<file path="src/rtl/program_loader.sv">
// Streams segmented program images (header + data words) into instruction memory,
// then hands control to the CPU once an end marker arrives.
module program_loader #(
  parameter int DATA_W = 32,
  parameter int ADDR_W = 11
) (
  input  logic              clk,
  input  logic              reset,
  input  logic              start,
  input  logic              reload,
  input  logic              s_valid,
  output logic              s_ready,
  input  logic [DATA_W-1:0] s_data,
  output logic              w_enable,
  output logic [ADDR_W-1:0] w_adrs,
  output logic [DATA_W-1:0] w_instruction,
  output logic              cpu_en,
  output logic              error,
  output logic [ADDR_W:0]   words_loaded
);

  localparam logic [ADDR_W:0]   DEPTH     = {1'b1, {ADDR_W{1'b0}}};
  localparam logic [ADDR_W-1:0] ADDR_ONE  = {{(ADDR_W-1){1'b0}}, 1'b1};
  localparam logic [ADDR_W:0]   COUNT_ONE = {{ADDR_W{1'b0}}, 1'b1};

  typedef enum logic [2:0] {IDLE, HDR, DATA, RUN, ERR} state_t;

  state_t            state;
  logic [ADDR_W-1:0] adrs;
  logic [ADDR_W-1:0] remaining;
  logic [ADDR_W-1:0] hdr_base;
  logic [ADDR_W-1:0] hdr_len;
  logic [ADDR_W:0]   hdr_end;
  logic              accept;

  assign hdr_base = s_data[ADDR_W-1:0];
  assign hdr_len  = s_data[2*ADDR_W-1:ADDR_W];
  // One extra bit so a segment ending exactly at the top of memory is representable.
  assign hdr_end  = {1'b0, hdr_base} + {1'b0, hdr_len};

  assign s_ready = (state == HDR) || (state == DATA);
  assign accept  = s_valid && s_ready;

  always_ff @(posedge clk or posedge reset) begin
    if (reset) begin
      state         <= IDLE;
      adrs          <= '0;
      remaining     <= '0;
      w_enable      <= 1'b0;
      w_adrs        <= '0;
      w_instruction <= '0;
      cpu_en        <= 1'b0;
      error         <= 1'b0;
      words_loaded  <= '0;
    end else begin
      w_enable <= 1'b0;
      case (state)
        IDLE: begin
          if (start) begin
            state        <= HDR;
            error        <= 1'b0;
            words_loaded <= '0;
          end
        end

        HDR: begin
          if (accept) begin
            if (hdr_len == '0) begin
              state  <= RUN;
              cpu_en <= 1'b1;
            end else if (hdr_end > DEPTH) begin
              state <= ERR;
              error <= 1'b1;
            end else begin
              state     <= DATA;
              adrs      <= hdr_base;
              remaining <= hdr_len;
            end
          end
        end

        DATA: begin
          if (accept) begin
            w_enable      <= 1'b1;
            w_adrs        <= adrs;
            w_instruction <= s_data;
            adrs          <= adrs + ADDR_ONE;
            remaining     <= remaining - ADDR_ONE;
            words_loaded  <= words_loaded + COUNT_ONE;
            if (remaining == ADDR_ONE) begin
              state <= HDR;
            end
          end
        end

        RUN: begin
          if (reload) begin
            state        <= HDR;
            cpu_en       <= 1'b0;
            error        <= 1'b0;
            words_loaded <= '0;
          end
        end

        ERR: begin
          if (start || reload) begin
            state        <= HDR;
            error        <= 1'b0;
            words_loaded <= '0;
          end
        end

        default: begin
          state <= IDLE;
        end
      endcase
    end
  end

endmodule

</file>
<file path="config.mk">
export PLATFORM = ihp-sg13g2
export DESIGN_NAME = program_loader
export DESIGN_NICKNAME = d
export VERILOG_FILES = /design/src/rtl/program_loader.sv
export SDC_FILE = /design/constraint.sdc
export NUM_CORES = 1
export LEC_CHECK = 0
export ABC_AREA = 1
export BUFFER_PORTS_ARGS = -buffer_cell sg13g2_buf_4
export CORE_MARGIN = 20
export CORE_UTILIZATION = 40
export CTS_BUF_LIST = sg13g2_buf_4
export DETAILED_ROUTE_END_ITERATION = 8
export MAX_ROUTING_LAYER = Metal4
export SYNTH_ARGS = -nofsm -noshare
export SYNTH_HDL_FRONTEND = slang
export SYNTH_SLANG_ARGS = --single-unit
</file>
<file path="constraint.sdc">
create_clock -name clk -period 1.9 [get_ports clk]
set_input_delay 0.095 -clock clk [delete_from_list [all_inputs] [get_ports clk]]
set_output_delay 0.095 -clock clk [all_outputs]
set_load 0.01 [all_outputs]
</file>
<file path="ihp-sg13g2_excerpts/config.mk">
# Some lines of ihp-sg13g2/config.mk
# A value set with ?= is a default, which the design's own settings replace.
export DONT_USE_CELLS += \
sg13g2_lgcp_1 \
sg13g2_sighold \
sg13g2_slgcp_1 \
sg13g2_dfrbp_2
export IO_PLACER_V ?= Metal2
export IO_PLACER_H ?= Metal3
export CORE_MARGIN ?= 17.5
export PLACE_DENSITY ?= 0.65
export MIN_ROUTING_LAYER    ?= Metal2
export MAX_ROUTING_LAYER    ?= Metal5
</file>
<file path="ihp-sg13g2_excerpts/tech.lef">
# Some lines of ihp-sg13g2/lef/sg13g2_tech.lef
LAYER Metal2
  TYPE ROUTING ;
  DIRECTION VERTICAL ;
  PITCH 0.48 ;
  WIDTH 0.20 ;
END Metal2
LAYER Metal3
  TYPE ROUTING ;
  DIRECTION HORIZONTAL ;
  PITCH 0.42 ;
  WIDTH 0.20 ;
END Metal3
LAYER Metal4
  TYPE ROUTING ;
  DIRECTION VERTICAL ;
  PITCH 0.48 ;
  WIDTH 0.20 ;
END Metal4
LAYER Metal5
  TYPE ROUTING ;
  DIRECTION HORIZONTAL ;
  PITCH 0.42 ;
  WIDTH 0.20 ;
END Metal5
# Some lines of ihp-sg13g2/lef/sg13g2_stdcell.lef
SITE CoreSite
  CLASS CORE ;
  SIZE 0.48 BY 3.78 ;
END CoreSite
</file>
<file path="ihp-sg13g2_excerpts/setRC.tcl">
# Some lines of ihp-sg13g2/setRC.tcl
# Resistance in kohm and capacitance in pF, per um of wire. Final timing uses extracted values instead.
set_layer_rc -layer Metal2 -resistance 2.53519E-03 -capacitance 1.69121E-04
set_layer_rc -layer Metal3 -resistance 1.54329E-03 -capacitance 1.82832E-04
set_layer_rc -layer Metal4 -resistance 6.31424E-04 -capacitance 1.66454E-04
set_layer_rc -layer Metal5 -resistance 6.84051E-04 -capacitance 8.57431E-05
set_wire_rc -signal -resistance 2.07259E-03 -capacitance 1.73072E-04
set_wire_rc -clock -resistance 2.48603E-03 -capacitance 1.44812E-04
</file>
<file path="ihp-sg13g2_excerpts/cells.lib">
/* An excerpt, not the whole library; the values are those that the flow read. Cells: for some kinds
   of gate, the type with the most instances after synthesis (run 1). It also covers part of the
   worst setup path after layout (run 1). Some of that path's arcs have their delay table, in full.
   Of an arc's conditions, only those that set its delay on the path are kept. Everything else is
   left out. */
/* ihp-sg13g2/lib/sg13g2_stdcell_typ_1p20V_25C.lib */
library (sg13g2_stdcell_typ_1p20V_25C) {
  delay_model : table_lookup;
  capacitive_load_unit (1,pf);
  leakage_power_unit : "1pW";
  time_unit : "1ns";
  voltage_unit : "1V";
  nom_temperature : 25;
  nom_voltage : 1.2;
  operating_conditions (sg13g2_stdcell_typ_1p20V_25C) {
    process : 1;
    temperature : 25;
    voltage : 1.2;
  }
  lu_table_template (TIMING_DELAY_7x7ds1) {
    variable_1 : input_net_transition;
    variable_2 : total_output_net_capacitance;
  }
  cell (sg13g2_a21oi_1) {
    area : 9.072;
    cell_leakage_power : 114.477;
    pin (Y) {
      direction : "output";
      function : "!((A1*A2)+B1)";
      max_capacitance : 0.3;
    }
    pin (A1) {
      direction : "input";
      capacitance : 0.00301392;
      rise_capacitance : 0.00298592;
      fall_capacitance : 0.00304192;
    }
    pin (A2) {
      direction : "input";
      capacitance : 0.00304949;
      rise_capacitance : 0.00309582;
      fall_capacitance : 0.00300316;
    }
    pin (B1) {
      direction : "input";
      capacitance : 0.00287829;
      rise_capacitance : 0.0029488;
      fall_capacitance : 0.00280779;
    }
  }
  cell (sg13g2_dfrbpq_1) {
    area : 48.9888;
    cell_leakage_power : 510.516;
    pin (Q) {
      direction : "output";
      function : "IQ";
      max_capacitance : 0.3;
    }
    pin (CLK) {
      direction : "input";
      capacitance : 0.00276968;
      rise_capacitance : 0.00296935;
      fall_capacitance : 0.00253673;
    }
    pin (D) {
      direction : "input";
      capacitance : 0.00141962;
      rise_capacitance : 0.00140953;
      fall_capacitance : 0.00142972;
    }
    pin (RESET_B) {
      direction : "input";
      capacitance : 0.00508666;
      rise_capacitance : 0.00509659;
      fall_capacitance : 0.00507838;
    }
    ff (IQ,IQN) {
      clear : "RESET_B'";
      clocked_on : "CLK";
      next_state : "D";
    }
  }
  cell (sg13g2_inv_1) {
    area : 5.4432;
    cell_leakage_power : 63.0032;
    pin (Y) {
      direction : "output";
      function : "!(A)";
      max_capacitance : 0.3;
    }
    pin (A) {
      direction : "input";
      capacitance : 0.00286745;
      rise_capacitance : 0.0029192;
      fall_capacitance : 0.00281571;
    }
  }
  cell (sg13g2_nand2_1) {
    area : 7.2576;
    cell_leakage_power : 81.2456;
    pin (Y) {
      direction : "output";
      function : "!(A*B)";
      max_capacitance : 0.3;
    }
    pin (A) {
      direction : "input";
      capacitance : 0.00288593;
      rise_capacitance : 0.00292764;
      fall_capacitance : 0.00284422;
    }
    pin (B) {
      direction : "input";
      capacitance : 0.00297812;
      rise_capacitance : 0.00309603;
      fall_capacitance : 0.0028602;
    }
  }
  cell (sg13g2_nand2_2) {
    area : 10.8864;
    pin (Y) {
      direction : "output";
      function : "!(A*B)";
      max_capacitance : 0.6;
      timing () {
        related_pin : "A";
        timing_sense : negative_unate;
        timing_type : combinational;
        cell_fall (TIMING_DELAY_7x7ds1) {
          index_1 ("0.0186, 0.0966, 0.174, 0.3294, 0.6408, 1.263, 2.5074");
          index_2 ("0.001, 0.0468, 0.078, 0.1296, 0.216, 0.36, 0.6");
          values ( \
            "0.027759, 0.128487, 0.194985, 0.3049, 0.488909, 0.795165, 1.30555", \
            "0.0486642, 0.169885, 0.237191, 0.347275, 0.531201, 0.837848, 1.34838", \
            "0.0604594, 0.205843, 0.277278, 0.388975, 0.572965, 0.879277, 1.39052", \
            "0.0763355, 0.262417, 0.345925, 0.467489, 0.655471, 0.962134, 1.4726", \
            "0.099341, 0.346731, 0.452737, 0.598365, 0.809961, 1.12933, 1.64114", \
            "0.131764, 0.467953, 0.607116, 0.796369, 1.05556, 1.42464, 1.97195", \
            "0.178595, 0.631576, 0.82412, 1.07624, 1.41814, 1.88283, 2.53313" \
          );
        }
      }
    }
    pin (A) {
      direction : "input";
      capacitance : 0.00559162;
      rise_capacitance : 0.00568422;
      fall_capacitance : 0.00549903;
    }
    pin (B) {
      direction : "input";
      capacitance : 0.00571313;
      rise_capacitance : 0.00595231;
      fall_capacitance : 0.00547395;
    }
  }
  cell (sg13g2_nor2_1) {
    area : 7.2576;
    cell_leakage_power : 82.9235;
    pin (Y) {
      direction : "output";
      function : "!(A+B)";
      max_capacitance : 0.3;
    }
    pin (A) {
      direction : "input";
      capacitance : 0.00304068;
      rise_capacitance : 0.00301218;
      fall_capacitance : 0.00306918;
    }
    pin (B) {
      direction : "input";
      capacitance : 0.00291906;
      rise_capacitance : 0.00299277;
      fall_capacitance : 0.00284534;
    }
  }
  cell (sg13g2_xor2_1) {
    area : 14.5152;
    pin (X) {
      direction : "output";
      function : "(A^B)";
      max_capacitance : 0.3;
      timing () {
        related_pin : "B";
        timing_sense : positive_unate;
        timing_type : combinational;
        when : "!A";
        cell_rise (TIMING_DELAY_7x7ds1) {
          index_1 ("0.0186, 0.0966, 0.174, 0.3294, 0.6408, 1.263, 2.5074");
          index_2 ("0.001, 0.0234, 0.039, 0.0648, 0.108, 0.18, 0.3");
          values ( \
            "0.0748588, 0.203347, 0.292217, 0.440351, 0.688996, 1.10486, 1.79748", \
            "0.106176, 0.236836, 0.326459, 0.474968, 0.723575, 1.1395, 1.83238", \
            "0.127468, 0.258204, 0.347816, 0.496313, 0.745252, 1.16054, 1.85355", \
            "0.158904, 0.289961, 0.379787, 0.528071, 0.776976, 1.1926, 1.8856", \
            "0.203132, 0.33678, 0.426962, 0.574869, 0.823816, 1.23898, 1.93141", \
            "0.26273, 0.40308, 0.493507, 0.641577, 0.890709, 1.30495, 1.99694", \
            "0.338786, 0.497061, 0.586137, 0.734581, 0.983348, 1.39776, 2.08997" \
          );
        }
      }
    }
    pin (A) {
      direction : "input";
      capacitance : 0.00574527;
      rise_capacitance : 0.00581365;
      fall_capacitance : 0.00567688;
    }
    pin (B) {
      direction : "input";
      capacitance : 0.00513561;
      rise_capacitance : 0.00521677;
      fall_capacitance : 0.00505445;
    }
  }
}
</file>
======== Word level (Yosys, flattened, before mapping) ========
Index checks and enable logic that the tools add are counted.
storage, ports and cells
  flip-flop bits (word level) ............. 83
  bits in latches ......................... 0
  memory bits (writable) .................. 0
  ROM bits ................................ 0
  input port bits ......................... 37
  logic and storage cells ................. 80
  memories kept ........................... 0
cells by class
  $add $sub $neg .......................... 4
  multiply operators ...................... 0
  div/mod/pow operators ................... 0
  $lt $le $gt $ge ......................... 1
  equality and inequality tests ........... 15
  shift operators ......................... 0
  multiplexer cells ....................... 36
  bitwise operators ....................... 0
  reductions and logical operators ........ 15
operator list
  cell                   count
  $mux 11                8
  $mux 12                4
  $pmux 12 s4            1
  $pmux 11 s2            2
  $mux 3                 8
  $pmux 3 s5             1
  $ne 2x2->1 const B     7
  $add 11x11->12         1
  $add 12x1->12 const B  1
  $gt 12x12->1 const B   1
  $add 11x1->11 const B  1
  $eq 11x1->1 const B    1
  $logic_not 11->1       1
  $sub 11x1->11 const B  1
  $mux 1                 10
  $reduce_and 5->1       2
  $reduce_bool 4->1      2
  $reduce_and 7->1       1
  $eq 3x2->1 const B     2
  $ne 2x1->1 const B     3
  $reduce_and 6->1       1
  $pmux 1 s4             1
  $reduce_and 4->1       1
  $reduce_bool 2->1      2
  other kinds (7)        8

======== Logic depth before layout (Yosys ltp) ========
Gate-level depths: netlist (run 1).
  depth in word-level cells ............... 6
  depth in mapped cells ................... 23
  gate-level depth less buffers ........... 23

======== Least setup slack after synthesis (run 1) ========
Ideal clock, no wire load.
  kind .................................... reg-to-reg
  start point ............................. reg state[0]
  end point ............................... reg words_loaded[11]
  data arrival time ....................... 1.379 ns
  data required time ...................... 1.776 ns
  setup slack ............................. 0.398 ns
  cell stages (with the launch flop) ...... 23
  cells stage by stage .................... dfrbpq_1 > nor2_1 > nand3b_1 > inv_1 > a21oi_1 > nand2_1 > nor2_2 > inv_2 > nor2_1 > nand2_1 > inv_2 > nand2_1 > inv_2 > nand2_1 > inv_2 > nand2_1 > inv_2 > nand2_1 > inv_2 > nand2_1 > nor2b_2 > xnor2_1 > nor2_1
on the way
  cells in the longest elaborated chain, start to end .. 5
RTL lines
  item                                      RTL line  RTL
  from (decl)                               28        state_t state;
  from (signal assigned)                    46        state <= IDLE;
  from (signal assigned)                    60        state <= HDR;
  from (signal assigned)                    69        state <= RUN;
  $eq 3x1->1 or $eq 3x2->1 (tied branches)  41, 57
  $logic_or 1x1->1                          41        assign s_ready = (state == HDR) || (state == DATA);
  $logic_and 1x1->1                         42        assign accept = s_valid && s_ready;
  $ne 2x2->1 (no source line)               -
  $reduce_and 5->1 (no source line)         -
  to (signal assigned)                      89        words_loaded <= words_loaded + COUNT_ONE;
  to (decl)                                 19        output logic [ADDR_W:0] words_loaded
Parallel ways exist; a longest one is shown, timed or not.
A chain may end at the register's enable or synchronous reset.

======== Final worst setup path (run 1) ========
  start point ............................. in s_data[14]
  end point ............................... reg adrs[9]
on the way
  cells in the longest elaborated chain, start to end .. 4
RTL lines
  item                                 RTL line  RTL
  from (decl)                          13        input logic [DATA_W-1:0] s_data,
  $add 11x11->12                       39        assign hdr_end = {1'b0, hdr_base} + {1'b0, hdr_len};
  $gt 12x12->1                         71        end else if (hdr_end > DEPTH) begin
  $ne 2x2->1 (no source line)          -
  $reduce_and 5->1 (no source line) *  -
  to (signal assigned)                 76        adrs <= hdr_base;
  to (signal assigned)                 87        adrs <= adrs + ADDR_ONE;
  to (decl)                            29        logic [ADDR_W-1:0] adrs;
Mark *: on every way between the ends. The rest lies on a longest branch, timed or not.

======== Use of the excerpt's cells after synthesis (run 1) ========
cells by type
  cell              count  area (sq um)
  nand2_1           85     616.9
  dfrbpq_1          83     4066.1
  nor2_1            74     537.1
  inv_1             64     348.4
  a21oi_1           44     399.2
  nand2_2           33     359.3
  xor2_1            6      87.1
  other types (20)  150    1521.9
  all cells         539    7935.8

======== Worst setup path after layout (run 1), arc by arc ========
With extracted wires. A load is pins plus wire; the timer also models wire resistance, so a delay can differ from the table's value at that load.
start of the path
  kind .................................... input-to-reg
  arrival at the input port ............... 0.0950 ns
arc by arc
  cell           arc   edge in and out  wire delay to the input (ns)  input slew (ns)  fanout  load capacitance (pF)  arc delay (ns)  output arrival (ns)
  dlygate4sd3_1  A->X  rise->rise       0.0000                        0.0000           1       0.0050                 0.3495          0.4445
  buf_4          A->X  rise->rise       0.0000                        0.0417           3       0.0151                 0.0947          0.5392
  xor2_1         B->X  rise->rise       0.0002                        0.0326           2       0.0140                 0.1550          0.6944
  nand2_2        B->Y  rise->fall       0.0001                        0.1383           1       0.0065                 0.0792          0.7737
  nand2_2        A->Y  fall->rise       0.0001                        0.0437           2       0.0142                 0.0476          0.8214
  nand2_2        A->Y  rise->fall       0.0002                        0.0464           1       0.0088                 0.0535          0.8750
  nand2_2        A->Y  fall->rise       0.0001                        0.0502           3       0.0157                 0.0523          0.9274
  nand2_2        A->Y  rise->fall       0.0001                        0.0484           1       0.0062                 0.0480          0.9755
  nand2_2        A->Y  fall->rise       0.0000                        0.0360           1       0.0063                 0.0328          1.0084
  nand2_2        A->Y  rise->fall       0.0000                        0.0278           2       0.0099                 0.0503          1.0587
  nand2_2        A->Y  fall->rise       0.0001                        0.0481           2       0.0076                 0.0383          1.0971
  nand3_1        A->Y  rise->fall       0.0000                        0.0303           2       0.0138                 0.1267          1.2239
  nand2_2        B->Y  fall->rise       0.0001                        0.1357           2       0.0106                 0.0751          1.2990
  nand2b_1       B->Y  rise->fall       0.0000                        0.0542           1       0.0062                 0.0720          1.3710
  nand2_2        B->Y  fall->rise       0.0000                        0.0517           2       0.0097                 0.0489          1.4200
  nand3_1        B->Y  rise->fall       0.0001                        0.0380           2       0.0131                 0.1341          1.5542
  nand2_2        A->Y  fall->rise       0.0001                        0.1322           4       0.0455                 0.1416          1.6958
  buf_8          A->X  rise->rise       0.0004                        0.1252           6       0.0482                 0.1215          1.8177
  nand2_1        A->Y  rise->fall       0.0003                        0.0401           1       0.0036                 0.0477          1.8657
  nand2_1        A->Y  fall->rise       0.0000                        0.0356           1       0.0037                 0.0356          1.9014
end of the path
  data arrival time ....................... 1.9014 ns
  data required time ...................... 2.0732 ns
  setup slack ............................. 0.1718 ns

==> out/metrics.csv, run 1 <==
metric;value;unit
Seq pwr share;57.0;%
Clock power frac;11.8;%
Rel. slew slack;89.0;%
Rows;36;
first-pass GRT wire length;26200;µm
commonest cells in the synthesized netlist;nand2_1, dfrbpq_1, nor2_1;
final wirelength;16600;µm
maximum vdd drop;9.35;mV
Pleak;618;nW
Hold Path Class;input port to register;
Synth Warn #;1;
internal cell power;4.71;mW
Max FO, Critical Path;6;
GPL Wtd Cong;0.702;
syn avg cell area;14.7;µm²
Tmin final;1.73;ns
hold_sp;s_data[3];
most common cell in the netlist;nand2_1;
reg2reg end;words_loaded[11]$_DFFE_PP0P_;
clk_skew;0.0100;ns
RSZ-0062 raised after global routing;no;
combinational power share;31.2;%
Yosys reg bits;83;
TritonCTS clock tree;done;
Antenna Cells;0;
Synth Net Count;576;
full die area;0.0327;mm²
initial antenna violation count;0;
Slew @ Worst Pin;0.276;ns
Tap Count;0;
reg-to-reg startpoint;state[0]$_DFFE_PP0P_;
gr ovfl total;0;
total of max-cap violations;0;
Final Hold Viols;0;
Starting DRT DRC Count;156;
sequential fraction of the synthesis area;51.2;%
hold path depth;3;
vias in the first global route;4100;
post-synth top area share;51.2;%
Clock Sinks;83;
area growth from synthesis to layout;28.4;%
Post-Syn Instances;539;
critical path data arrival time;1.90;ns
filler cell count;1111;
setup slack, reg-to-reg;0.20;ns
share of layout cells above drive strength 1;24.7;%
ys flop type;dfrbpq_1;
clk root buf;buf_4;
fmax;0.579;GHz
final setup TNS;0;ns
R2R depth;22;
Vias;3927;
CP Class;input port to register;
Sw Pwr;1.73;mW
IO Pins;96;
sw frac;26.9;%
Worst Setup End Kind;register;
antenna-violating nets left;0;
max-fanout violation count;1;
DP HPWL;13500;µm
startpoint class of the critical path;input port;
total CTS buffers;17;
largest net degree at the start of global routing;17;
die width;181;µm
nets;739;
Die H;181;µm
Total GRT Usage;9.68;%
Power Density;632;mW/mm²
drt pass-1 iters;4;
initial core utilization;41.5;%
post-synth top area cell;dfrbpq_1;
CP required;2.07;ns
Synth cell types;27;
failing checks;max-fanout violations;
Synth area leaders;dfrbpq_1, nand2_1, nor2_1;
Core Box Area;0.0191;mm²
fin. max-slew vios;0;
# setup viols final;0;
status;finished, violations left;
Worst Hold Path EP;w_instruction[3]$_DFFE_PP0P_;
Worst-Skew Late Latency;0.29;ns
Netlist Area Pre-Place;0.00794;mm²
fin crit share;91.0;%
Port Buffers;95;
via-per-instance ratio;5.51;
hold slack;0.0153;ns
drc violations;0;
# H-tree levels;4;
clock-pin slew on the worst setup and hold paths;0.05;ns
DR WL/cell;23.3;µm
clk buf depth;2;
==> final cells by class <==
cell class              instances  area, µm²  share of cell area (%)
clock inverters                13       70.8                   0.694
repair buffers                165       2110                    20.7
inverters                      72        406                    3.99
multi-input cells             363       3290                    32.3
flip-flops and latches         83       4070                    39.9
clock buffers                  17        247                    2.42
==> power by group through the flow <==
stage / registers [mW] / clock network [mW] / logic [mW]
after floorplan: 3.71 / 0 / 0.960
after global placement: 3.68 / 0 / 1.91
after detailed placement: 3.71 / 0 / 1.95
after CTS: 3.68 / 0.794 / 1.98
after global routing: 3.73 / 0.857 / 2.24
final: 3.67 / 0.760 / 2.01
==> cell families after synthesis <==
logic type	after synthesis	synth area share [%]
compound gates	79	9.37
xor+xnor	8	1.46
buf+inv	93	7.59
flops	83	51.2
mux	10	2.29
simple gates	266	28.1
==> worst max-delay path, cell delays in order <==
cell and delay [ns]:
dlygate4sd3_1 0.35, buf_4 0.09, xor2_1 0.15, nand2_2 0.08, nand2_2 0.05, nand2_2 0.05
nand2_2 0.05, nand2_2 0.05, nand2_2 0.03, nand2_2 0.05, nand2_2 0.04, nand3_1 0.13
nand2_2 0.08, nand2b_1 0.07, nand2_2 0.05, nand3_1 0.13, nand2_2 0.14, buf_8 0.12
nand2_1 0.05, nand2_1 0.04
==> cell usage in the layout (no fill, tap or decap), types with 8 or more instances in the layout <==
master           n
inv_1           77
a22oi_1         10
nor2_1          70
inv_2            8
nand3_1         37
buf_1           48
nand2_1         82
nand2_2         36
buf_4          114
a21oi_1         44
nor2_2           8
mux2_1          10
nor3_1          13
dfrbpq_1        83
o21ai_1         23
dlygate4sd3_1   13
==> worst max path at each step <==
stage	startpoint	endpoint	slack (ns)	cells after the start
3_5_place_dp	s_data[0]	adrs[1]$_DFFE_PP0P_	0.06	22
3_3_place_gp	s_data[0]	adrs[3]$_DFFE_PP0P_	0.14	22
5_1_grt	state[0]$_DFFE_PP0P_	words_loaded[11]$_DFFE_PP0P_	0.005	22
4_1_cts	s_data[1]	adrs[1]$_DFFE_PP0P_	0.007	21
2_1_floorplan	reset	adrs[0]$_DFFE_PP0P_	0.16	1
6_report	s_data[14]	adrs[9]$_DFFE_PP0P_	0.17	20
==> routing by layer <==
metal	track usage, %	wire length [µm]	vias to the layer above
Metal1	-	-	2125
Metal4	0	338	0
Metal3	11.3	7530	48
Metal5	-	0	-
Metal2	17.2	8760	1754
==> what timing repair did <==
action	in CTS	in global routing
hold buffers	13	1
hold endpoints to repair	13	1
endpoints found under the setup margin	0	22
setup buffers	0	5
gates resized for setup	0	23
==> stage by stage <==
step	utilization, %	cells	instance area (µm²)	total power [mW]	setup WS [ns]
6_report	53.3	713	10200	6.44	0.172
5_1_grt	53.3	713	10200	6.84	0.00543
4_1_cts	52.5	708	10000	6.45	0.00652
3_5_place_dp	49.7	665	9520	5.65	0.0605
3_3_place_gp	49.7	665	9520	5.60	0.143
2_1_floorplan	-	539	7940	4.67	0.159
==> flip-flops by register name, indices dropped and copies added (netlist names) <==
register and cells:
error 1, w_enable 1, adrs 11, w_adrs 11, words_loaded 12, w_instruction 32, state 3, cpu_en 1
remaining 11
(Power assumes the default switching activity.)
==> inputs of run 2 (changes only) <==
- clock period: 1.9 -> 2.2 ns (I/O delays scaled with it)
==> out/metrics.csv, run 2 (synthesis results as in run 1) <==
metric;value;unit;change
status;finished, violations left;;
failing checks;max-fanout violations;;
clock-pin slew on the worst setup and hold paths;0.05;ns;about the same
filler cell count;1089;;-2.0%
TritonCTS clock tree;done;;
CP peak stage delay;0.20;ns;-0.15 ns
grt Metal4 use;0;%;unchanged
GRT busiest layer;Metal2;;
max-fanout violation count;1;;unchanged
fmax;0.579;GHz;
RSZ-0062 raised after global routing;no;;
clk_skew;0.0105;ns;+0.000409 ns
total of max-cap violations;0;;unchanged
Tap Count;0;;unchanged
# H-tree levels;4;;unchanged
startpoint class of the critical path;register;;
Final Hold Viols;0;;unchanged
final setup TNS;0;ns;unchanged
Pleak;636;nW;+3.0%
Starting DRT DRC Count;148;;-5.1%
total CTS buffers;17;;unchanged
initial antenna violation count;0;;unchanged
via-per-instance ratio;5.50;;-0.19%
final wirelength;16600;µm;about the same
Max FO, Critical Path;8;;+2
GPL Wtd Cong;0.707;;+0.74%
share of layout cells above drive strength 1;23.3;%;-1.4 points
area growth from synthesis to layout;25.3;%;
CP Class;register to register;;
final worst setup slack;0.472;ns;+0.300 ns
clk root buf;buf_4;;
largest net degree at the start of global routing;17;;unchanged
Rel. slew slack;84.1;%;-4.9 points
clk buf depth;2;;unchanged
Tmin final;1.73;ns;
Largest regs;w_instruction x32, words_loaded x12;;
Metal3 GRT Util;11.6;%;+0.26 points
Slew @ Worst Pin;0.399;ns;+0.123 ns
Max stage delay cell, worst path;dfrbpq_1;;
Rows;36;;unchanged
Core Box Area;0.0191;mm²;unchanged
IO Pins;96;;unchanged
DR WL/cell;23.7;µm;+1.8%
worst-path cell chain;inv_2 -> nor2_1 -> inv_2 -> nor2_2 -> buf_1 -> inv_1 -> nand2_1 -> nand2_1 -> nor2_1 -> buf_1 -> buf_1 -> nand3_1 -> nand2_1;;
Hold Path Class;input port to register;;
drt pass-1 iters;4;;unchanged
initial core utilization;41.5;%;unchanged
commonest cells after routing, fill and taps aside;buf_4, nand2_1, dfrbpq_1;;
die width;181;µm;unchanged
GR Util Metal2;17.2;%;about the same
first-pass GRT wire length;26600;µm;+1.5%
Reg with most FFs;w_instruction;;
Post-Route Utilization;51.9;%;-1.3 points
drc violations;0;;unchanged
Die H;181;µm;unchanged
Vias;3848;;-2.0%
maximum vdd drop;10.6;mV;+13%
antenna-violating nets left;0;;unchanged
fin crit share;78.6;%;
gr ovfl total;0;;unchanged
DP HPWL;13500;µm;+0.14%
CP required;2.37;ns;+0.30 ns
fin. max-slew vios;0;;unchanged
Clock Sinks;83;;unchanged
Power Density;553;mW/mm²;-12%
critical path data arrival time;1.90;ns;about the same
full die area;0.0327;mm²;unchanged
# setup viols final;0;;unchanged
Worst Setup End Kind;register;;
pre-CTS worst setup slack;0.249;ns;+0.189 ns
Total GRT Usage;9.79;%;+0.11 points
nets;726;;-1.8%
Worst-Skew Late Latency;0.29;ns;about the same
Antenna Cells;0;;unchanged
commonest non-fill, non-tap cell in the layout;buf_4;;
vias in the first global route;4086;;-0.34%
max reg flops;32;;unchanged
Port Buffers;95;;unchanged
[run 2: cell count changes in the layout (fill, tap and decap cells not counted), sizes merged]
| cell | before | now |
|---|---|---|
| dlygate4sd2 | 1 | 0 |
| dlygate4sd3 | 13 | 9 |
| buf | 168 | 160 |
[run 2: repair_timing]
| item | 4_1_cts | 5_1_grt |
|---|---|---|
| hold buffers | 4 | 5 |
| setup buffers | 0 | 0 |
| endpoints found under the hold margin | 4 | 5 |
| resized for setup | 0 | 0 |
[run 2: area by class of cell]
class / instances / area, µm² / share of cell area [%]
sequential: 83 / 4070 / 40.9
multi-input combinational: 363 / 3270 / 32.9
clock inverter: 13 / 70.8 / 0.712
timing repair buffer: 152 / 1880 / 18.9
clock buffer: 17 / 247 / 2.48
inverter: 72 / 406 / 4.09
[run 2: worst max-delay path: cells and delay by family (launching register included)]
family                 cells  cell delay, ns
buffers and inverters      6            0.82
flip-flops                 1            0.20
AND/OR/NAND/NOR            7            0.59
[run 2: metal layers]
layer | wire, µm | part of all wire (%)
Metal4 | 217 | 1.3
Metal3 | 7520 | 45
Metal2 | 8890 | 53
Metal5 | 0 | 0
[run 2: path summary, 6_finish.rpt]
check	startpoint	endpoint	slack, ns	cells past startpoint
setup / recovery	state[1]$_DFFE_PP0P_	adrs[7]$_DFFE_PP0P_	0.47	13
hold / removal	s_data[9]	w_instruction[9]$_DFFE_PP0P_	0.03	3
setup reg to reg	state[1]$_DFFE_PP0P_	adrs[7]$_DFFE_PP0P_	0.47	13
hold reg to reg	adrs[8]$_DFFE_PP0P_	adrs[8]$_DFFE_PP0P_	0.29	2
max in group asynchronous	reset	remaining[4]$_DFFE_PP0P_	1.49	4
min in group asynchronous	reset	words_loaded[9]$_DFFE_PP0P_	0.14	2
[run 2: power breakdown]
group	switching [mW]	internal [mW]
registers	0.283	2.89
clock network	0.360	0.300
logic	0.845	0.827
[run 2: stage by stage]
| step | hold slack (ns) | total power [mW] | std cells | cell area (µm²) |
|---|---|---|---|---|
| after CTS | 0.000824 | 5.55 | 695 | 9860 |
| after detailed placement | 0.265 | 4.88 | 661 | 9480 |
| after global routing | 0.00519 | 5.84 | 700 | 9940 |
| after floorplan | 0.182 | 4.03 | 539 | 7940 |
| final | 0.0278 | 5.50 | 700 | 9940 |
| after global placement | 0.266 | 4.83 | 661 | 9480 |
==> inputs of run 3 (changes only) <==
- clock period: 2.2 -> 1.7 ns (I/O delays scaled with it)
==> out/metrics.csv, run 3 (synthesis results as in run 1) <==
metric;value;unit;change
status;finished, violations left;;
failing checks;max-fanout violations;;
commonest cells after routing, fill and taps aside;buf_4, dfrbpq_1, nand2_1;;
fmax;0.639;GHz;
gr ovfl total;0;;unchanged
IO Pins;96;;unchanged
Tmin final;1.56;ns;
Worst Setup End Kind;register;;
max reg flops;32;;unchanged
Final Hold Viols;0;;unchanged
final wirelength;16700;µm;+0.25%
Antenna Cells;0;;unchanged
Starting DRT DRC Count;147;;-0.68%
# H-tree levels;4;;unchanged
nets;761;;+4.8%
Worst-Skew Late Latency;0.30;ns;about the same
Max FO, Critical Path;7;;-1
Largest regs;w_instruction x32, words_loaded x12;;
Slew @ Worst Pin;0.250;ns;-0.149 ns
TritonCTS clock tree;done;;
drt pass-1 iters;4;;unchanged
FF+latch area;0.00408;mm²;+0.22%
commonest non-fill, non-tap cell in the layout;buf_4;;
total of max-cap violations;0;;unchanged
Multi-input gate area;0.00334;mm²;+2.2%
reg2reg end;words_loaded[11]$_DFFE_PP0P_;;
filler cell count;1089;;unchanged
Tap Count;0;;unchanged
clk root buf;buf_4;;
Post-Route Utilization;54.6;%;+2.7 points
Pleak;607;nW;-4.5%
total CTS buffers;17;;unchanged
GPL Wtd Cong;0.698;;-1.3%
Reg with most FFs;w_instruction;;
CP endpoint;remaining[6]$_DFFE_PP0P_;;
critical path data arrival time;1.74;ns;-0.16 ns
initial core utilization;41.5;%;unchanged
# setup viols final;0;;unchanged
CP required;1.87;ns;-0.50 ns
area growth from synthesis to layout;31.7;%;
antenna-violating nets left;0;;unchanged
startpoint class of the critical path;input port;;
max-fanout violation count;1;;unchanged
RSZ-0062 raised after global routing;no;;
maximum vdd drop;12.2;mV;+15%
clock-pin slew on the worst setup and hold paths;0.05;ns;about the same
fin. max-slew vios;0;;unchanged
R2R depth;23;;+10
setup slack, reg-to-reg;0.18;ns;-0.29 ns
clk_skew;0.0101;ns;-0.000398 ns
final setup TNS;0;ns;unchanged
DR WL/cell;22.7;µm;-4.5%
Hold Path Class;input port to register;;
CP Class;input port to register;;
Cell Area, Placed;0.00969;mm²;+2.2%
clk buf depth;2;;unchanged
vias in the first global route;4248;;+4.0%
first-pass GRT wire length;26600;µm;+0.14%
Total GRT Usage;9.72;%;-0.062 points
Core Box Area;0.0191;mm²;unchanged
reg-to-reg startpoint;state[1]$_DFFE_PP0P_;;
via-per-instance ratio;5.37;;-2.3%
DP HPWL;13300;µm;-1.4%
full die area;0.0327;mm²;unchanged
fin crit share;92.1;%;
largest net degree at the start of global routing;17;;unchanged
initial antenna violation count;0;;unchanged
Vias;3949;;+2.6%
Power Density;695;mW/mm²;+26%
die width;181;µm;unchanged
Die H;181;µm;unchanged
Clock Sinks;83;;unchanged
fin area;0.0105;mm²;+5.1%
share of layout cells above drive strength 1;27.5;%;+4.2 points
Rows;36;;unchanged
drc violations;0;;unchanged
critical path startpoint;s_data[4];;
Port Buffers;95;;unchanged
Rel. slew slack;90.0;%;+5.9 points
==> run 3: cell count changes in the layout (fill, tap and decap cells not counted), sizes merged <==
| cell | change |
|---|---|
| buf | +27 |
| dlygate4sd3 | +7 |
| dlygate4sd2 | +1 |
==> run 3: cell type report <==
class                      count  area share [%]
sequential                    83            39.0
multi-input combinational    363            31.9
timing repair buffer         187            22.1
inverter                      72            3.96
clock buffer                  17            2.36
clock inverter                13           0.677
==> run 3: per-layer routing <==
| metal | global-route usage [%] | wire length, µm | part of all wire, % |
|---|---|---|---|
| Metal3 | 11.9 | 7670 | 46 |
| Metal2 | 16.6 | 8740 | 52 |
| Metal4 | 0 | 247 | 1.5 |
| Metal5 | - | 0 | 0 |
==> run 3: what timing repair did <==
action | CTS | global route
hold endpoints to repair | 16 | 1
resized for setup | 1 | 35
hold buffers | 16 | 1
endpoints found under the setup margin | 1 | 27
pin swaps | 0 | 8
setup buffers | 0 | 7
==> run 3: worst min-delay path by stage <==
stage,start,end,depth (start not counted)
floorplan,reload,cpu_en$_DFFE_PP0P_,1
global placement,reload,cpu_en$_DFFE_PP0P_,2
detailed placement,reload,cpu_en$_DFFE_PP0P_,2
CTS,s_data[3],w_instruction[3]$_DFFE_PP0P_,3
global route,s_data[20],w_instruction[20]$_DFFE_PP0P_,3
finish,s_data[0],w_instruction[0]$_DFFE_PP0P_,3
==> run 3: worst max-delay path, stage by stage <==
cell and delay [ns]:
dlygate4sd3_1 0.35, buf_4 0.10, xor2_1 0.15, nand2_2 0.08
nand2_2 0.05, nand2_2 0.05, nand2_2 0.03, nand2_2 0.05
nand2_2 0.04, nand3_1 0.12, nand2_2 0.07, nand2b_1 0.07
nand2_2 0.05, nand3_1 0.11, nand2_2 0.13, buf_8 0.12
nand2_2 0.04, nand2_1 0.03
==> run 3: power breakdown <==
| group | switching, mW | internal [mW] | total [mW] |
|---|---|---|---|
| registers | 0.368 | 3.75 | 4.11 |
| clock network | 0.464 | 0.388 | 0.852 |
| logic | 1.12 | 1.18 | 2.30 |
==> run 3: per-stage QoR <==
stage / instances / hold slack, ns / worst slack (ns) / power (mW)
2_1_floorplan: 539 / 0.157 / 0.198 / 5.21
3_3_place_gp: 682 / 0.243 / -0.0165 / 6.29
3_5_place_dp: 682 / 0.249 / -0.0431 / 6.35
4_1_cts: 728 / 0.00374 / 0.0167 / 7.23
5_1_grt: 735 / 0.00323 / 0.00449 / 7.68
6_report: 735 / 0.0140 / 0.135 / 7.26
